`src/rtl/i8085_pkg.sv`:
```
// Shared encodings for the 8085 bus cycle sequencer: machine-cycle types,
// internal T-state enum, one-hot bit positions of tstate and status decode.
package i8085_pkg;

  typedef enum logic [2:0] {
    MC_OF   = 3'd0,
    MC_MR   = 3'd1,
    MC_MW   = 3'd2,
    MC_IOR  = 3'd3,
    MC_IOW  = 3'd4,
    MC_INA  = 3'd5,
    MC_BI   = 3'd6,
    MC_HALT = 3'd7
  } mc_type_t;

  typedef enum logic [3:0] {
    S_TRST  = 4'd0,
    S_T1    = 4'd1,
    S_T2    = 4'd2,
    S_TW    = 4'd3,
    S_T3    = 4'd4,
    S_T4    = 4'd5,
    S_T5    = 4'd6,
    S_T6    = 4'd7,
    S_THOLD = 4'd8,
    S_THALT = 4'd9
  } tstate_t;

  // Bit positions inside the one-hot tstate output {T1,T2,T3,T4,T5,T6,TW,TRST}
  localparam logic [2:0] TS_T1   = 3'd7;
  localparam logic [2:0] TS_T2   = 3'd6;
  localparam logic [2:0] TS_T3   = 3'd5;
  localparam logic [2:0] TS_T4   = 3'd4;
  localparam logic [2:0] TS_T5   = 3'd3;
  localparam logic [2:0] TS_T6   = 3'd2;
  localparam logic [2:0] TS_TW   = 3'd1;
  localparam logic [2:0] TS_TRST = 3'd0;

  // Hold and halt have no bit of their own; they show as TRST.
  function automatic logic [7:0] tstate_onehot(input tstate_t s);
    logic [7:0] oh;
    oh = 8'h00;
    case (s)
      S_T1:    oh[TS_T1] = 1'b1;
      S_T2:    oh[TS_T2] = 1'b1;
      S_T3:    oh[TS_T3] = 1'b1;
      S_T4:    oh[TS_T4] = 1'b1;
      S_T5:    oh[TS_T5] = 1'b1;
      S_T6:    oh[TS_T6] = 1'b1;
      S_TW:    oh[TS_TW] = 1'b1;
      default: oh[TS_TRST] = 1'b1;
    endcase
    return oh;
  endfunction

  // Status lines {IOMn,S1,S0} for an active machine cycle.
  function automatic logic [2:0] status_enc(input mc_type_t mc);
    logic [2:0] st;
    case (mc)
      MC_OF:   st = 3'b011;
      MC_MR:   st = 3'b010;
      MC_MW:   st = 3'b001;
      MC_IOR:  st = 3'b110;
      MC_IOW:  st = 3'b101;
      MC_INA:  st = 3'b111;
      MC_BI:   st = 3'b000;
      default: st = 3'b000;
    endcase
    return st;
  endfunction

endpackage

```
`src/rtl/bus_strobe_gen.sv`:
```
// Registered decode of the upcoming T-state and cycle type into the bus
// control strobes and status lines, so the pins change only on the clock edge.
module bus_strobe_gen
  import i8085_pkg::*;
(
  input  logic     clk_i,
  input  logic     rst_ni,
  input  tstate_t  state_d_i,
  input  mc_type_t mc_d_i,
  output logic     ale_o,
  output logic     rd_n_o,
  output logic     wr_n_o,
  output logic     iom_n_o,
  output logic     s1_o,
  output logic     s0_o
);

  logic       ale_d, rd_n_d, wr_n_d;
  logic [2:0] status_d;
  logic       ale_q, rd_n_q, wr_n_q;
  logic [2:0] status_q;
  logic       is_read_s, is_write_s;

  // Strobe and status values for the state about to be entered.
  always_comb begin
    ale_d      = 1'b0;
    rd_n_d     = 1'b1;
    wr_n_d     = 1'b1;
    status_d   = 3'b000;
    is_read_s  = 1'b0;
    is_write_s = 1'b0;
    case (mc_d_i)
      MC_OF, MC_MR, MC_IOR, MC_INA: is_read_s  = 1'b1;
      MC_MW, MC_IOW:                is_write_s = 1'b1;
      default: begin
        is_read_s  = 1'b0;
        is_write_s = 1'b0;
      end
    endcase
    case (state_d_i)
      S_T1: begin
        ale_d    = (mc_d_i != MC_BI);
        status_d = status_enc(mc_d_i);
      end
      S_T2, S_TW, S_T3: begin
        status_d = status_enc(mc_d_i);
        rd_n_d   = ~is_read_s;
        wr_n_d   = ~is_write_s;
      end
      S_T4, S_T5, S_T6: status_d = status_enc(mc_d_i);
      default: begin
        ale_d    = 1'b0;
        status_d = 3'b000;
      end
    endcase
  end

  // Output registers; reset leaves the bus idle.
  always_ff @(posedge clk_i or negedge rst_ni) begin
    if (!rst_ni) begin
      ale_q    <= 1'b0;
      rd_n_q   <= 1'b1;
      wr_n_q   <= 1'b1;
      status_q <= 3'b000;
    end else begin
      ale_q    <= ale_d;
      rd_n_q   <= rd_n_d;
      wr_n_q   <= wr_n_d;
      status_q <= status_d;
    end
  end

  assign ale_o   = ale_q;
  assign rd_n_o  = rd_n_q;
  assign wr_n_o  = wr_n_q;
  assign iom_n_o = status_q[2];
  assign s1_o    = status_q[1];
  assign s0_o    = status_q[0];

endmodule

```
`src/rtl/bus_cycle_sequencer.sv`:
```
// 8085 machine-cycle / T-state sequencer: steps each requested machine cycle
// through its T-states, inserts READY wait states, and handles HOLD and HALT.
module bus_cycle_sequencer
  import i8085_pkg::*;
(
  input  logic       phi1,
  input  logic       resetn,
  input  mc_type_t   mc_type,
  input  logic       of_long,
  input  logic       ready,
  input  logic       hold,
  input  logic       intr_wake,
  output logic [7:0] tstate,
  output logic       mc_ack,
  output logic       mc_done,
  output logic       ALE,
  output logic       RDn,
  output logic       WRn,
  output logic       IOMn,
  output logic       S0,
  output logic       S1,
  output logic       dbus_to_instr_reg,
  output logic       hlda,
  output logic       halted
);

  tstate_t    state_q, state_d;
  mc_type_t   mc_q, mc_d;
  logic       hold_pend_q, hold_pend_d;
  tstate_t    cycle_next_s;
  logic [7:0] tstate_q;
  logic       mc_ack_q, mc_done_q, dbus_q, hlda_q, halted_q;

  // Next T-state, latched cycle type and pending-hold flag.
  always_comb begin
    state_d      = state_q;
    mc_d         = mc_q;
    hold_pend_d  = hold_pend_q;
    cycle_next_s = hold_pend_q ? S_THOLD : S_T1;
    case (state_q)
      S_TRST:  state_d = S_T1;
      S_T1:    state_d = (mc_q == MC_HALT) ? S_THALT : S_T2;
      S_T2: begin
        if ((mc_q == MC_BI) || ready) state_d = S_T3;
        else                          state_d = S_TW;
      end
      S_TW:    state_d = ready ? S_T3 : S_TW;
      S_T3:    state_d = (mc_q == MC_OF) ? S_T4 : cycle_next_s;
      S_T4:    state_d = of_long ? S_T5 : cycle_next_s;
      S_T5:    state_d = S_T6;
      S_T6:    state_d = cycle_next_s;
      S_THOLD: state_d = hold ? S_THOLD : S_T1;
      S_THALT: state_d = intr_wake ? S_T1 : S_THALT;
      default: state_d = S_TRST;
    endcase
    if ((state_q == S_T2) || (state_q == S_TW)) begin
      hold_pend_d = hold_pend_q | hold;
    end else if (state_d == S_THOLD) begin
      hold_pend_d = 1'b0;
    end else begin
      hold_pend_d = hold_pend_q;
    end
    // The first cycle after reset is always a fetch, whatever is requested.
    if (state_d == S_T1) begin
      mc_d = (state_q == S_TRST) ? MC_OF : mc_type;
    end else begin
      mc_d = mc_q;
    end
  end

  // State register and registered status outputs derived from the next state.
  always_ff @(posedge phi1 or negedge resetn) begin
    if (!resetn) begin
      state_q     <= S_TRST;
      mc_q        <= MC_OF;
      hold_pend_q <= 1'b0;
      tstate_q    <= 8'h01;
      mc_ack_q    <= 1'b0;
      mc_done_q   <= 1'b0;
      dbus_q      <= 1'b0;
      hlda_q      <= 1'b0;
      halted_q    <= 1'b0;
    end else begin
      state_q     <= state_d;
      mc_q        <= mc_d;
      hold_pend_q <= hold_pend_d;
      tstate_q    <= tstate_onehot(state_d);
      mc_ack_q    <= (state_d == S_T1);
      mc_done_q   <= ((state_d == S_T3) && (mc_d != MC_OF)) ||
                     (state_d == S_T6) ||
                     ((state_d == S_T1) && (mc_d == MC_HALT));
      dbus_q      <= (state_d == S_T3) && (mc_d == MC_OF);
      hlda_q      <= (state_d == S_THOLD) || ((state_d == S_THALT) && hold);
      halted_q    <= (state_d == S_THALT);
    end
  end

  bus_strobe_gen u_strobe (
    .clk_i     (phi1),
    .rst_ni    (resetn),
    .state_d_i (state_d),
    .mc_d_i    (mc_d),
    .ale_o     (ALE),
    .rd_n_o    (RDn),
    .wr_n_o    (WRn),
    .iom_n_o   (IOMn),
    .s1_o      (S1),
    .s0_o      (S0)
  );

  assign tstate            = tstate_q;
  assign mc_ack            = mc_ack_q;
  // A short fetch ends in T4, but of_long only becomes valid during T4 itself,
  // so that one completion is decoded from the current state and of_long.
  assign mc_done           = mc_done_q | ((state_q == S_T4) & ~of_long);
  assign dbus_to_instr_reg = dbus_q;
  assign hlda              = hlda_q;
  assign halted            = halted_q;

endmodule

```
`config.mk`:
```
export PLATFORM = ihp-sg13g2
export DESIGN_NAME = bus_cycle_sequencer
export DESIGN_NICKNAME = d
export VERILOG_FILES = /design/src/rtl/i8085_pkg.sv /design/src/rtl/bus_strobe_gen.sv /design/src/rtl/bus_cycle_sequencer.sv
export SDC_FILE = /design/constraint.sdc
export NUM_CORES = 1
export LEC_CHECK = 0
export CAP_MARGIN = 20
export CORE_MARGIN = 30
export CORE_UTILIZATION = 55
export CTS_CLUSTER_SIZE = 4
export DETAILED_ROUTE_END_ITERATION = 16
export DONT_BUFFER_PORTS = 1
export GPL_ROUTABILITY_DRIVEN = 0
export PLACE_DENSITY = 0.81
export SYNTH_ARGS = -nofsm -noshare
export SYNTH_HDL_FRONTEND = slang
export SYNTH_SLANG_ARGS = --single-unit
```
`constraint.sdc`:
```
create_clock -name phi1 -period 1.4 [get_ports phi1]
set_clock_uncertainty 0.05 [all_clocks]
set_input_delay 0.28 -clock phi1 [delete_from_list [all_inputs] [get_ports phi1]]
set_output_delay 0.28 -clock phi1 [all_outputs]
set_load 0.01 [all_outputs]
```
==> results of run 1 <==
## worst max-delay path, stage by stage (launching register included)
cell      delay (ns)
dfrbpq_1        0.23
nand3_1         0.17
buf_1           0.11
o21ai_1         0.12
a221oi_1        0.14
nand2_2         0.09
or2_1           0.14
mux2_1          0.17
## repair_timing
| action | in CTS | in global routing |
|---|---|---|
| endpoints found under the hold margin | 0 | 0 |
| pin swaps | 2 | 5 |
| setup buffers | 0 | 4 |
| resized for setup | 0 | 10 |
| setup endpoints to repair | 1 | 9 |
## synthesized netlist by cell type (2+ instances only)
master     n
and3_1     3
or2_1      3
and2_1     5
nand3_1    2
buf_4      4
nor4_1     5
nor3_1     6
nand2_1    6
inv_1     14
buf_1      2
mux2_1     2
or3_1      2
a21o_1     8
nor2_1    10
nor2b_1    3
a21oi_1    9
o21ai_1    5
nand2b_1   8
dfrbpq_1  26
a221oi_1   2
## worst max path at each step
stage	start	end	slack [ns]	cells past startpoint
final	mc_q[1]$_DFF_PN0_	mc_q[1]$_DFF_PN0_	0.07	7
after global routing	state_q[0]$_DFF_PN0_	u_strobe.status_q[1]$_DFF_PN0_	0.008	7
after CTS	state_q[0]$_DFF_PN0_	u_strobe.status_q[0]$_DFF_PN0_	0.002	7
after detailed placement	of_long	u_strobe.status_q[0]$_DFF_PN0_	0.008	7
after global placement	of_long	mc_q[1]$_DFF_PN0_	0.08	6
after floorplan	state_q[1]$_DFF_PN0_	mc_q[1]$_DFF_PN0_	0.08	8
## power by group
part / switching (W) / total, W / internal [W]
Combinational: 0.000508 / 0.000952 / 0.000444
Sequential: 0.000137 / 0.00154 / 0.00140
Clock: 0.000148 / 0.000225 / 0.0000762
## cell type report
cell class                      instances  share of cell area, %
Sequential cell                        26                  52.49
Multi-Input combinational cell         88                  37.60
Timing Repair Buffer                   14                  4.468
Clock inverter                          2                 0.4468
Clock buffer                            5                  1.862
Inverter                               14                  3.127
## logic make-up after synthesis
family          after synthesis
xor+xnor                      1
compound gates               24
buf+inv                      22
flops                        26
simple gates                 61
mux                           2
## stage by stage
step           total power, W  util, %
6_report             0.002712    58.09
5_1_grt              0.002879    58.09
4_1_cts              0.002667    56.70
3_5_place_dp         0.002447    55.36
3_3_place_gp         0.002416    55.36
2_1_floorplan        0.002344        -
## per-layer routing
layer	up-vias	share of wire (%)	global-route usage [%]
Metal1	501	-	-
Metal2	460	54	9.454
Metal3	23	44	5.808
Metal4	0	1.8	0
Metal5	-	0	0
==> summary.md, run 1 <==
| Metric | Value |
|---|---|
| Status | `complete, no violations` |
| CP Data Required Time | `1.44 ns` |
| CTS buffer count | `5` |
| Max-fanout violation count | `0` |
| Yosys reg bits | `26` |
| Die ar. | `~16,000 um^2` |
| Simple-gate share of the synthesized area | `around a quarter` |
| Metal2 wire length | `~2200 um` |
| Measured slew at the worst slew-check pin | `between 0.15 and 0.2 ns` |
| Number of global-route vias before repair | `988` |
| CTS tree | `done` |
| Peak Freq | `about 750 MHz` |
| Ys flop type | `dfrbpq_1` |
| Yosys cell types | `31` |
| Largest area contributor in the netlist | `dfrbpq_1` |
| Top post-synthesis cells by area | `dfrbpq_1 53%, a21o_1 4.2%, a21oi_1 3.4%, inv_1 3.2%, nand2b_1 3.0%` |
| Crit path DAT | `1.37 ns` |
| Maximum vdd drop | `roughly 5.6 mV` |
| Remaining DRCs | `0` |
| Slew Limit Fails | `0` |
| Synth top area share | `between 50% and 60%` |
| Largest family of logic cells by synthesized area | `simple AND/OR/NAND/NOR gates` |
| Flop2flop setup slack | `approximately 0.074 ns` |
| Core area | `4195 um^2` |
| Multi-input gate area | `between 900 and 1000 um^2` |
| Worst skew pair latency | `approximately 0.21 ns` |
| Crit start category | `register` |
| Pwr per Cell Area | `~1100 nW/um^2` |
| FF+latch area | `roughly 1300 um^2` |
| CTS Buffer Depth | `2` |
| RSZ-0062 raised after global routing | `false` |
| Gr usage total | `under 10%` |
| Hold WS | `0.1130 ns` |
| # fillers | `roughly 220` |
| Rows | `17` |
| Vias/cell | `about 6.6` |
| Syn Inst Count | `about 140` |
| Mapped Avg Cell Area | `around 18 um^2` |
| DRT Pass-1 Iters | `3` |
| Hold Path Class | `in -> async` |
| Reg2reg path depth | `7` |
| Pre-CTS setup slack | `0.008159 ns` |
| Setup crit end kind | `register` |
| # diodes | `0` |
| Final instance area | `approximately 2400 um^2` |
| Hold Buf Count CTS | `0` |
| Reg clk slew, reported paths | `approximately 0.080 ns` |
| Die X | `125.9 um` |
| Final WL | `between 4000 and 5000 um` |
| Reg2reg end | `mc_q[1]$_DFF_PN0_` |
| Ys Warns | `1` |
| Global-route wire length before repair | `approximately 6300 um` |
| Largest net degree at the start of global routing | `27` |
| Clock sinks | `26` |
| WL/cell | `between 20 and 30 um` |
| Worst relative slew slack | `around 92%` |
| Mapped Area | `approximately 2400 um^2` |
| Total gr overflow | `0` |
| Root Buffer | `buf_2` |
| Most frequent cells in the layout | `23 x dfrbpq_1, 16 x inv_1, 10 x buf_1` |
| Compound-Gate Fraction of Synth Area | `roughly 11%` |
| Min cycle time layout | `roughly 1.3 ns` |
| PnR worst setup slack | `around 0.074 ns` |
| Commonest non-fill, non-tap cell in the layout | `dfrbpq_1` |
| Final setup viols | `0` |
| H-Tree Depth | `2` |
| Tcrit/Tclk final | `between 90% and 100%` |
| Syn Nets | `between 100 and 150` |
| Placed wire-length estimate | `about 3200 um` |
| Fin. Hold Viols | `0` |
| I/O Buffers | `0` |
| Mux share of post-synthesis cell area | `under 10%` |
| Starting Density | `57.01%` |
| Setup_tns | `0 ns` |
| RR Startpoint | `mc_q[1]$_DFF_PN0_` |
| IO Pins | `28` |
| Share of cells above drive strength 1 | `13.42%` |
| Vias post-DR | `between 900 and 1,000` |
| CP Max Fanout | `5` |
| N_taps | `0` |
| Final non-filler cell total | `approximately 150` |
| Final ANT Viol Nets | `0` |
| Final #Nets | `158` |
| First-iteration detailed-routing DRC count | `99` |
| Max-cap violations | `0` |
| Post-DP Area | `~2300 um^2` |
| Metal3 routed WL | `between 1500 and 2000 um` |
| Die Y | `125.9 um` |
| Synth-to-Final Area Change | `1.897%` |
| Share of the yosys chip area belonging to registers | `a little over half` |
| WS Path Type | `reg -> reg` |
| Placed insts | `between 100 and 150` |
| Metal4 WL | `75 um` |
| P_leak | `around 120 nW` |
| Initial antenna violation count | `0` |
| Area share of xor/xnor cells in the synthesized design | `less than 1%` |
| Max FFs per register | `7` |
Power figures use the tool's default switching activity.
==> run 2, diff against run 1 <==
BUFFER_PORTS_ARGS = -buffer_cell sg13g2_buf_2   (was default)
CORE_MARGIN = 24   (was 30)
CORE_UTILIZATION = 49   (was 55)
DONT_BUFFER_PORTS = default   (was 1)
GPL_TIMING_DRIVEN = 1   (was default)
==> run 2 against run 1 <==
Against the previous run:
- critical path type unchanged
- worst setup slack worse by 0.020 ns
- via count is 9.8% higher
- cell area is 13% higher
- flip-flop and latch count stayed put
- clock-buffer cell count stayed put
- sequential power is 3% lower
- critical path depth is 1 higher
- combinational power is 21% higher
- maximum frequency is 1.5% lower
- clock power is 29% higher
- sequential share of layout area is 6.0 points lower
==> summary.md, run 2 (same netlist as run 1, synthesis figures left out) <==
| Metric | Value |
|---|---|
| Fin. Hold Viols | `0 (unchanged)` |
| Slew Limit Fails | `0 (unchanged)` |
| Post-DP Area | `2620 um^2 (+13%)` |
| Remaining DRCs | `0 (unchanged)` |
| Reg clk slew, reported paths | `0.05 ns (-0.03 ns)` |
| CTS tree | `done` |
| Max FFs per register | `7 (unchanged)` |
| Max-cap violations | `0 (unchanged)` |
| Min cycle time layout | `1.347 ns (+0.02031 ns)` |
| Die X | `117.9 um (-6.4%)` |
| CTS Buffer Depth | `2 (unchanged)` |
| WS Path Type | `reg -> reg` |
| Most frequent cells in the layout | `31 x buf_2, 24 x dfrbpq_1, 17 x buf_1` |
| Final WL | `4317 um (+5.4%)` |
| CP Data Required Time | `1.43 ns (about the same)` |
| CP Max Fanout | `7 (+2)` |
| Clk pwr share | `9.9% (+1.6 points)` |
| Worst relative slew slack | `91.62% (-0.57 points)` |
| Placed insts | `172 (+25%)` |
| Final instance area | `2749 um^2 (+13%)` |
| P_leak | `122.8 nW (+0.74%)` |
| Commonest non-fill, non-tap cell in the layout | `buf_2` |
| Number of global-route vias before repair | `1,078 (+9.1%)` |
| Hold WS | `0.2370 ns (+0.1240 ns)` |
| Global-route wire length before repair | `6782 um (+7.0%)` |
| H-Tree Depth | `2 (unchanged)` |
| First-iteration detailed-routing DRC count | `63 (-36%)` |
| # diodes | `0 (unchanged)` |
| Final ANT Viol Nets | `0 (unchanged)` |
| Final non-filler cell total | `183 (+23%)` |
| RSZ-0062 raised after global routing | `true` |
| IO Pins | `28 (unchanged)` |
| N_taps | `0 (unchanged)` |
| Largest net degree at the start of global routing | `9 (-67%)` |
| Gr usage total | `4.495% (+0.78 points)` |
| PnR worst setup slack | `0.05326 ns (-0.02031 ns)` |
| Placed wire-length estimate | `3505 um (+9.5%)` |
| Hold Path Class | `in -> reg` |
| Vias/cell | `5.902 (-11%)` |
| Share of cells above drive strength 1 | `24.59% (+11 points)` |
| Tcrit/Tclk final | `96.20% (+1.5 points)` |
| Peak Freq | `742.5 MHz (-1.5%)` |
| Total gr overflow | `0 (unchanged)` |
| Crit start category | `register` |
| Seq pwr share | `50.8% (-5.8 points)` |
| Root Buffer | `buf_4` |
| Initial antenna violation count | `0 (unchanged)` |
| Die Y | `117.9 um (-6.4%)` |
| Pwr per Cell Area | `1067 nW/um^2 (-4.1%)` |
| Logic pwr share | `39.3% (+4.2 points)` |
| Pre-CTS setup slack | `-0.04513 ns (-0.05329 ns)` |
| Worst skew pair latency | `0.20 ns (about the same)` |
| I/O Buffers | `27 (+27)` |
| Final setup viols | `0 (unchanged)` |
| WL/cell | `23.59 um (-14%)` |
| Net switching fraction of the power | `28.98% (-0.27 points)` |
| Core area | `4473 um^2 (+6.6%)` |
| Internal power | `0.002083 W (+8.6%)` |
| Crit path DAT | `1.37 ns (about the same)` |
| DRT Pass-1 Iters | `4 (+1)` |
| Setup crit end kind | `register` |
| Maximum vdd drop | `9.084 mV (+61%)` |
| Measured slew at the worst slew-check pin | `0.2102 ns (+0.01421 ns)` |
| Vias post-DR | `1,080 (+9.8%)` |
| Status | `complete, no violations` |
| Synth-to-Final Area Change | `14.95%` |
| Switch Pwr | `0.0008500 W (+7.2%)` |
| Total power | `0.002933 W (+8.2%)` |
| Die ar. | `13,890 um^2 (-12%)` |
| CTS buffer count | `5 (unchanged)` |
| Clock sinks | `26 (unchanged)` |
| Max-fanout violation count | `0 (unchanged)` |
| Final #Nets | `192 (+22%)` |
| Starting Density | `53.47% (-3.5 points)` |
| Rows | `17 (unchanged)` |
## run 2: cell count changes in the layout (fill, tap and decap cells not counted), sizes merged
| cell | change |
|---|---|
| buf | +34 |
## run 2: through the flow
stage | utilization (%) | TNS [ns]
2_1_floorplan | - | 0
3_3_place_gp | 58.58 | 0
3_5_place_dp | 58.58 | -0.07479
4_1_cts | 60.49 | 0
5_1_grt | 61.46 | -0.01478
6_report | 61.46 | 0
## run 2: power by group through the flow
stage / clock network [W] / registers (W) / logic [W]
floorplan: 0 / 0.00149 / 0.000855
global placement: 0 / 0.00150 / 0.00107
global route: 0.000326 / 0.00150 / 0.00129
detailed placement: 0 / 0.00150 / 0.00110
finish: 0.000291 / 0.00149 / 0.00115
CTS: 0.000298 / 0.00149 / 0.00111
## run 2: per-layer routing
metal / up-vias / global-route usage, % / wire (um)
Metal1: 573 / - / -
Metal2: 487 / 12.15 / 2398
Metal3: 20 / 6.502 / 1846
Metal4: 0 / 0 / 72
Metal5: - / 0 / 0
## run 2: timing repair
item | in CTS | in global routing
resized for setup | 1 | 6
setup endpoints to repair | 1 | 7
hold buffers | 0 | 0
pin swaps | 0 | 8
setup buffers | 0 | 4
## run 2: worst max-delay path: stages, from the launching register on
cell      delay, ns
dfrbpq_1       0.20
buf_2          0.13
or2_2          0.15
a221oi_1       0.09
or4_1          0.14
nand2_2        0.09
buf_1          0.11
nor3_1         0.14
a21o_1         0.11
## run 2: final timing paths
path	cells after the start	to	slack, ns	startpoint
setup / recovery	8	u_strobe.status_q[1]$_DFF_PN0_	0.05	state_q[1]$_DFF_PN0_
max in group asynchronous	2	tstate[6]$_DFF_PN0_	0.76	resetn
hold / removal	2	hlda$_DFF_PN0_	0.24	hold
min in group asynchronous	1	u_strobe.ale_o$_DFF_PN0_	0.26	resetn
hold reg to reg	2	hold_pend_q$_DFFE_PN0P_	0.29	hold_pend_q$_DFFE_PN0P_
setup reg to reg	8	u_strobe.status_q[1]$_DFF_PN0_	0.05	state_q[1]$_DFF_PN0_
## run 2: area by class of cell
| class | count | area (um^2) |
|---|---|---|
| inverters | 14 | 76.20 |
| flip-flops and latches | 26 | 1277 |
| clock buffers | 5 | 72.58 |
| fillers | 232 | 1724 |
| multi-input cells | 88 | 907.2 |
| clock inverters | 2 | 10.89 |
| repair buffers | 48 | 404.6 |
==> run 3, diff against run 2 <==
BUFFER_PORTS_ARGS = -buffer_cell sg13g2_buf_4   (was -buffer_cell sg13g2_buf_2)
CAP_MARGIN = 10   (was 20)
==> run 3 against run 2 <==
Against the previous run:
- via count is 2.9% lower
- largest cell class unchanged
- combinational power is 6% higher
- global-route usage hardly changed
- non-clock buffer count is 3 lower
- clock power hardly changed
- total power is 2.2% higher
- clock-buffer cell count stayed put
- register-to-register slack hardly changed
- cell area is 4.7% higher
- core utilization is 2.9 points higher
- routed wire length is 1.2% lower
- cell count is 1.6% lower
==> summary.md, run 3 (same netlist as run 1, synthesis figures left out) <==
| Metric | Value |
|---|---|
| Peak Freq | `748.4 MHz (+0.79%)` |
| Tcrit/Tclk final | `95.44% (-0.76 points)` |
| P_leak | `118.5 nW (-3.5%)` |
| CTS buffer count | `5 (unchanged)` |
| # diodes | `0 (unchanged)` |
| RR Startpoint | `state_q[1]$_DFF_PN0_` |
| Reg2reg end | `u_strobe.status_q[2]$_DFF_PN0_` |
| Rows | `17 (unchanged)` |
| Pwr per Cell Area | `1041 nW/um^2 (-2.4%)` |
| CP Data Required Time | `1.43 ns (about the same)` |
| Measured slew at the worst slew-check pin | `0.2119 ns (+0.001728 ns)` |
| Final #Nets | `189 (-1.6%)` |
| Worst relative slew slack | `91.55% (about the same)` |
| Root Buffer | `buf_4` |
| Most frequent cells in the layout | `33 x buf_4, 25 x dfrbpq_1, 17 x buf_1` |
| Metal3 routed WL | `1855 um (+0.49%)` |
| Max FFs per register | `7 (unchanged)` |
| CP Max Fanout | `7 (unchanged)` |
| Status | `complete, no violations` |
| Hold Path Class | `in -> reg` |
| Crit start category | `register` |
| Maximum vdd drop | `14.15 mV (+56%)` |
| Critical Path Start | `state_q[1]$_DFF_PN0_` |
| Metal4 WL | `113 um (+57%)` |
| Share of cells above drive strength 1 | `22.78% (-1.8 points)` |
| CTS Buffer Depth | `2 (unchanged)` |
| Metal2 wire length | `2298 um (-4.2%)` |
| Starting Density | `53.47% (unchanged)` |
| First-iteration detailed-routing DRC count | `47 (-25%)` |
| PnR worst setup slack | `0.06385 ns (+0.01058 ns)` |
| Commonest non-fill, non-tap cell in the layout | `buf_4` |
| Setup crit end kind | `register` |
| Remaining DRCs | `0 (unchanged)` |
| Crit path DAT | `1.36 ns (about the same)` |
| Critical path destination | `u_strobe.status_q[2]$_DFF_PN0_` |
| Reg clk slew, reported paths | `0.05 ns (about the same)` |
| Number of global-route vias before repair | `1,068 (-0.93%)` |
| Vias/cell | `5.828 (-1.3%)` |
| Die ar. | `13,890 um^2 (unchanged)` |
| WL/cell | `23.71 um (+0.49%)` |
| Largest net degree at the start of global routing | `9 (unchanged)` |
| DRT Pass-1 Iters | `4 (unchanged)` |
| Final setup viols | `0 (unchanged)` |
| I/O Buffers | `27 (unchanged)` |
| Placed wire-length estimate | `3375 um (-3.7%)` |
| Global-route wire length before repair | `6832 um (+0.74%)` |
| Multi-input gate area | `912.6 um^2 (+0.60%)` |
| Clock sinks | `26 (unchanged)` |
| N_taps | `0 (unchanged)` |
| Worst skew pair latency | `0.20 ns (about the same)` |
| Min cycle time layout | `1.336 ns (-0.01058 ns)` |
| WS Path Type | `reg -> reg` |
| Vias post-DR | `1,049 (-2.9%)` |
| Flop2flop setup slack | `0.06 ns (about the same)` |
| Slew Limit Fails | `0 (unchanged)` |
| CTS tree | `done` |
| Initial antenna violation count | `0 (unchanged)` |
| Die Y | `117.9 um (unchanged)` |
| Final WL | `4267 um (-1.2%)` |
| Pre-CTS setup slack | `-0.07397 ns (-0.02884 ns)` |
| Reg2reg path depth | `8 (unchanged)` |
| Final instance area | `2878 um^2 (+4.7%)` |
| Total gr overflow | `0 (unchanged)` |
| Max-cap violations | `0 (unchanged)` |
| Die X | `117.9 um (unchanged)` |
| Core area | `4473 um^2 (unchanged)` |
| # fillers | `227 (-2.2%)` |
| Synth-to-Final Area Change | `20.33%` |
| Fin. Hold Viols | `0 (unchanged)` |
| Final ANT Viol Nets | `0 (unchanged)` |
| Post-DP Area | `2760 um^2 (+5.3%)` |
| Setup_tns | `0 ns (unchanged)` |
| Max-fanout violation count | `0 (unchanged)` |
| Gr usage total | `4.502% (+0.0073 points)` |
| H-Tree Depth | `2 (unchanged)` |
| FF+latch area | `1276 um^2 (-0.14%)` |
| IO Pins | `28 (unchanged)` |
-- run 3: changes by cell type in the layout (fill, tap and decap cells not counted), sizes merged --
cell | before | now
buf | 53 | 50
-- run 3: cell type report --
class | count | share of cell area [%]
clock buffer | 5 | 2.522
clock inverter | 2 | 0.3783
inverter | 14 | 2.648
multi-input combinational | 88 | 31.71
sequential | 26 | 44.33
timing repair buffer | 45 | 18.41
-- run 3: layer usage --
| layer | global-route usage (%) | up-vias | part of all wire, % |
|---|---|---|---|
| Metal1 | - | 567 | - |
| Metal2 | 11.85 | 451 | 54 |
| Metal3 | 6.759 | 31 | 43 |
| Metal4 | 0 | 0 | 2.6 |
| Metal5 | 0 | - | 0 |
-- run 3: stage by stage --
stage	cells	hold slack, ns	power [W]	util [%]
global placement	171	0.2624	0.002632	61.70
floorplan	136	0.2291	0.002344	-
CTS	178	0.1880	0.002961	63.57
finish	180	0.1978	0.002997	64.34
global route	180	0.1854	0.003177	64.34
detailed placement	171	0.2655	0.002667	61.70
-- run 3: timing repair --
item,in CTS,in global routing
setup endpoints to repair,0,7
resized for setup,0,4
hold buffers,0,0
setup buffers,0,2
-- run 3: worst min-delay path by stage --
stage / start / endpoint / slack, ns / cells past startpoint
floorplan: hold_pend_q$_DFFE_PN0P_ / hold_pend_q$_DFFE_PN0P_ / 0.23 / 2
global placement: hold_pend_q$_DFFE_PN0P_ / hold_pend_q$_DFFE_PN0P_ / 0.26 / 2
detailed placement: hold_pend_q$_DFFE_PN0P_ / hold_pend_q$_DFFE_PN0P_ / 0.27 / 2
CTS: of_long / tstate[3]$_DFF_PN0_ / 0.19 / 3
global route: of_long / tstate[3]$_DFF_PN0_ / 0.19 / 3
finish: of_long / tstate[3]$_DFF_PN0_ / 0.20 / 3
-- run 3: report_power, final --
group          internal (W)  switching (W)
sequential          0.00140      0.0000890
combinational      0.000610       0.000611
clock              0.000136       0.000152
total               0.00215       0.000851
-- run 3: critical path, stage by stage, from the launching register on --
cell and delay, ns:
dfrbpq_1 0.21, buf_1 0.15, or2_2 0.16, a221oi_1 0.09, or4_1 0.15, nand2_2 0.07, buf_1 0.09, nor4_1 0.14
a21o_1 0.10
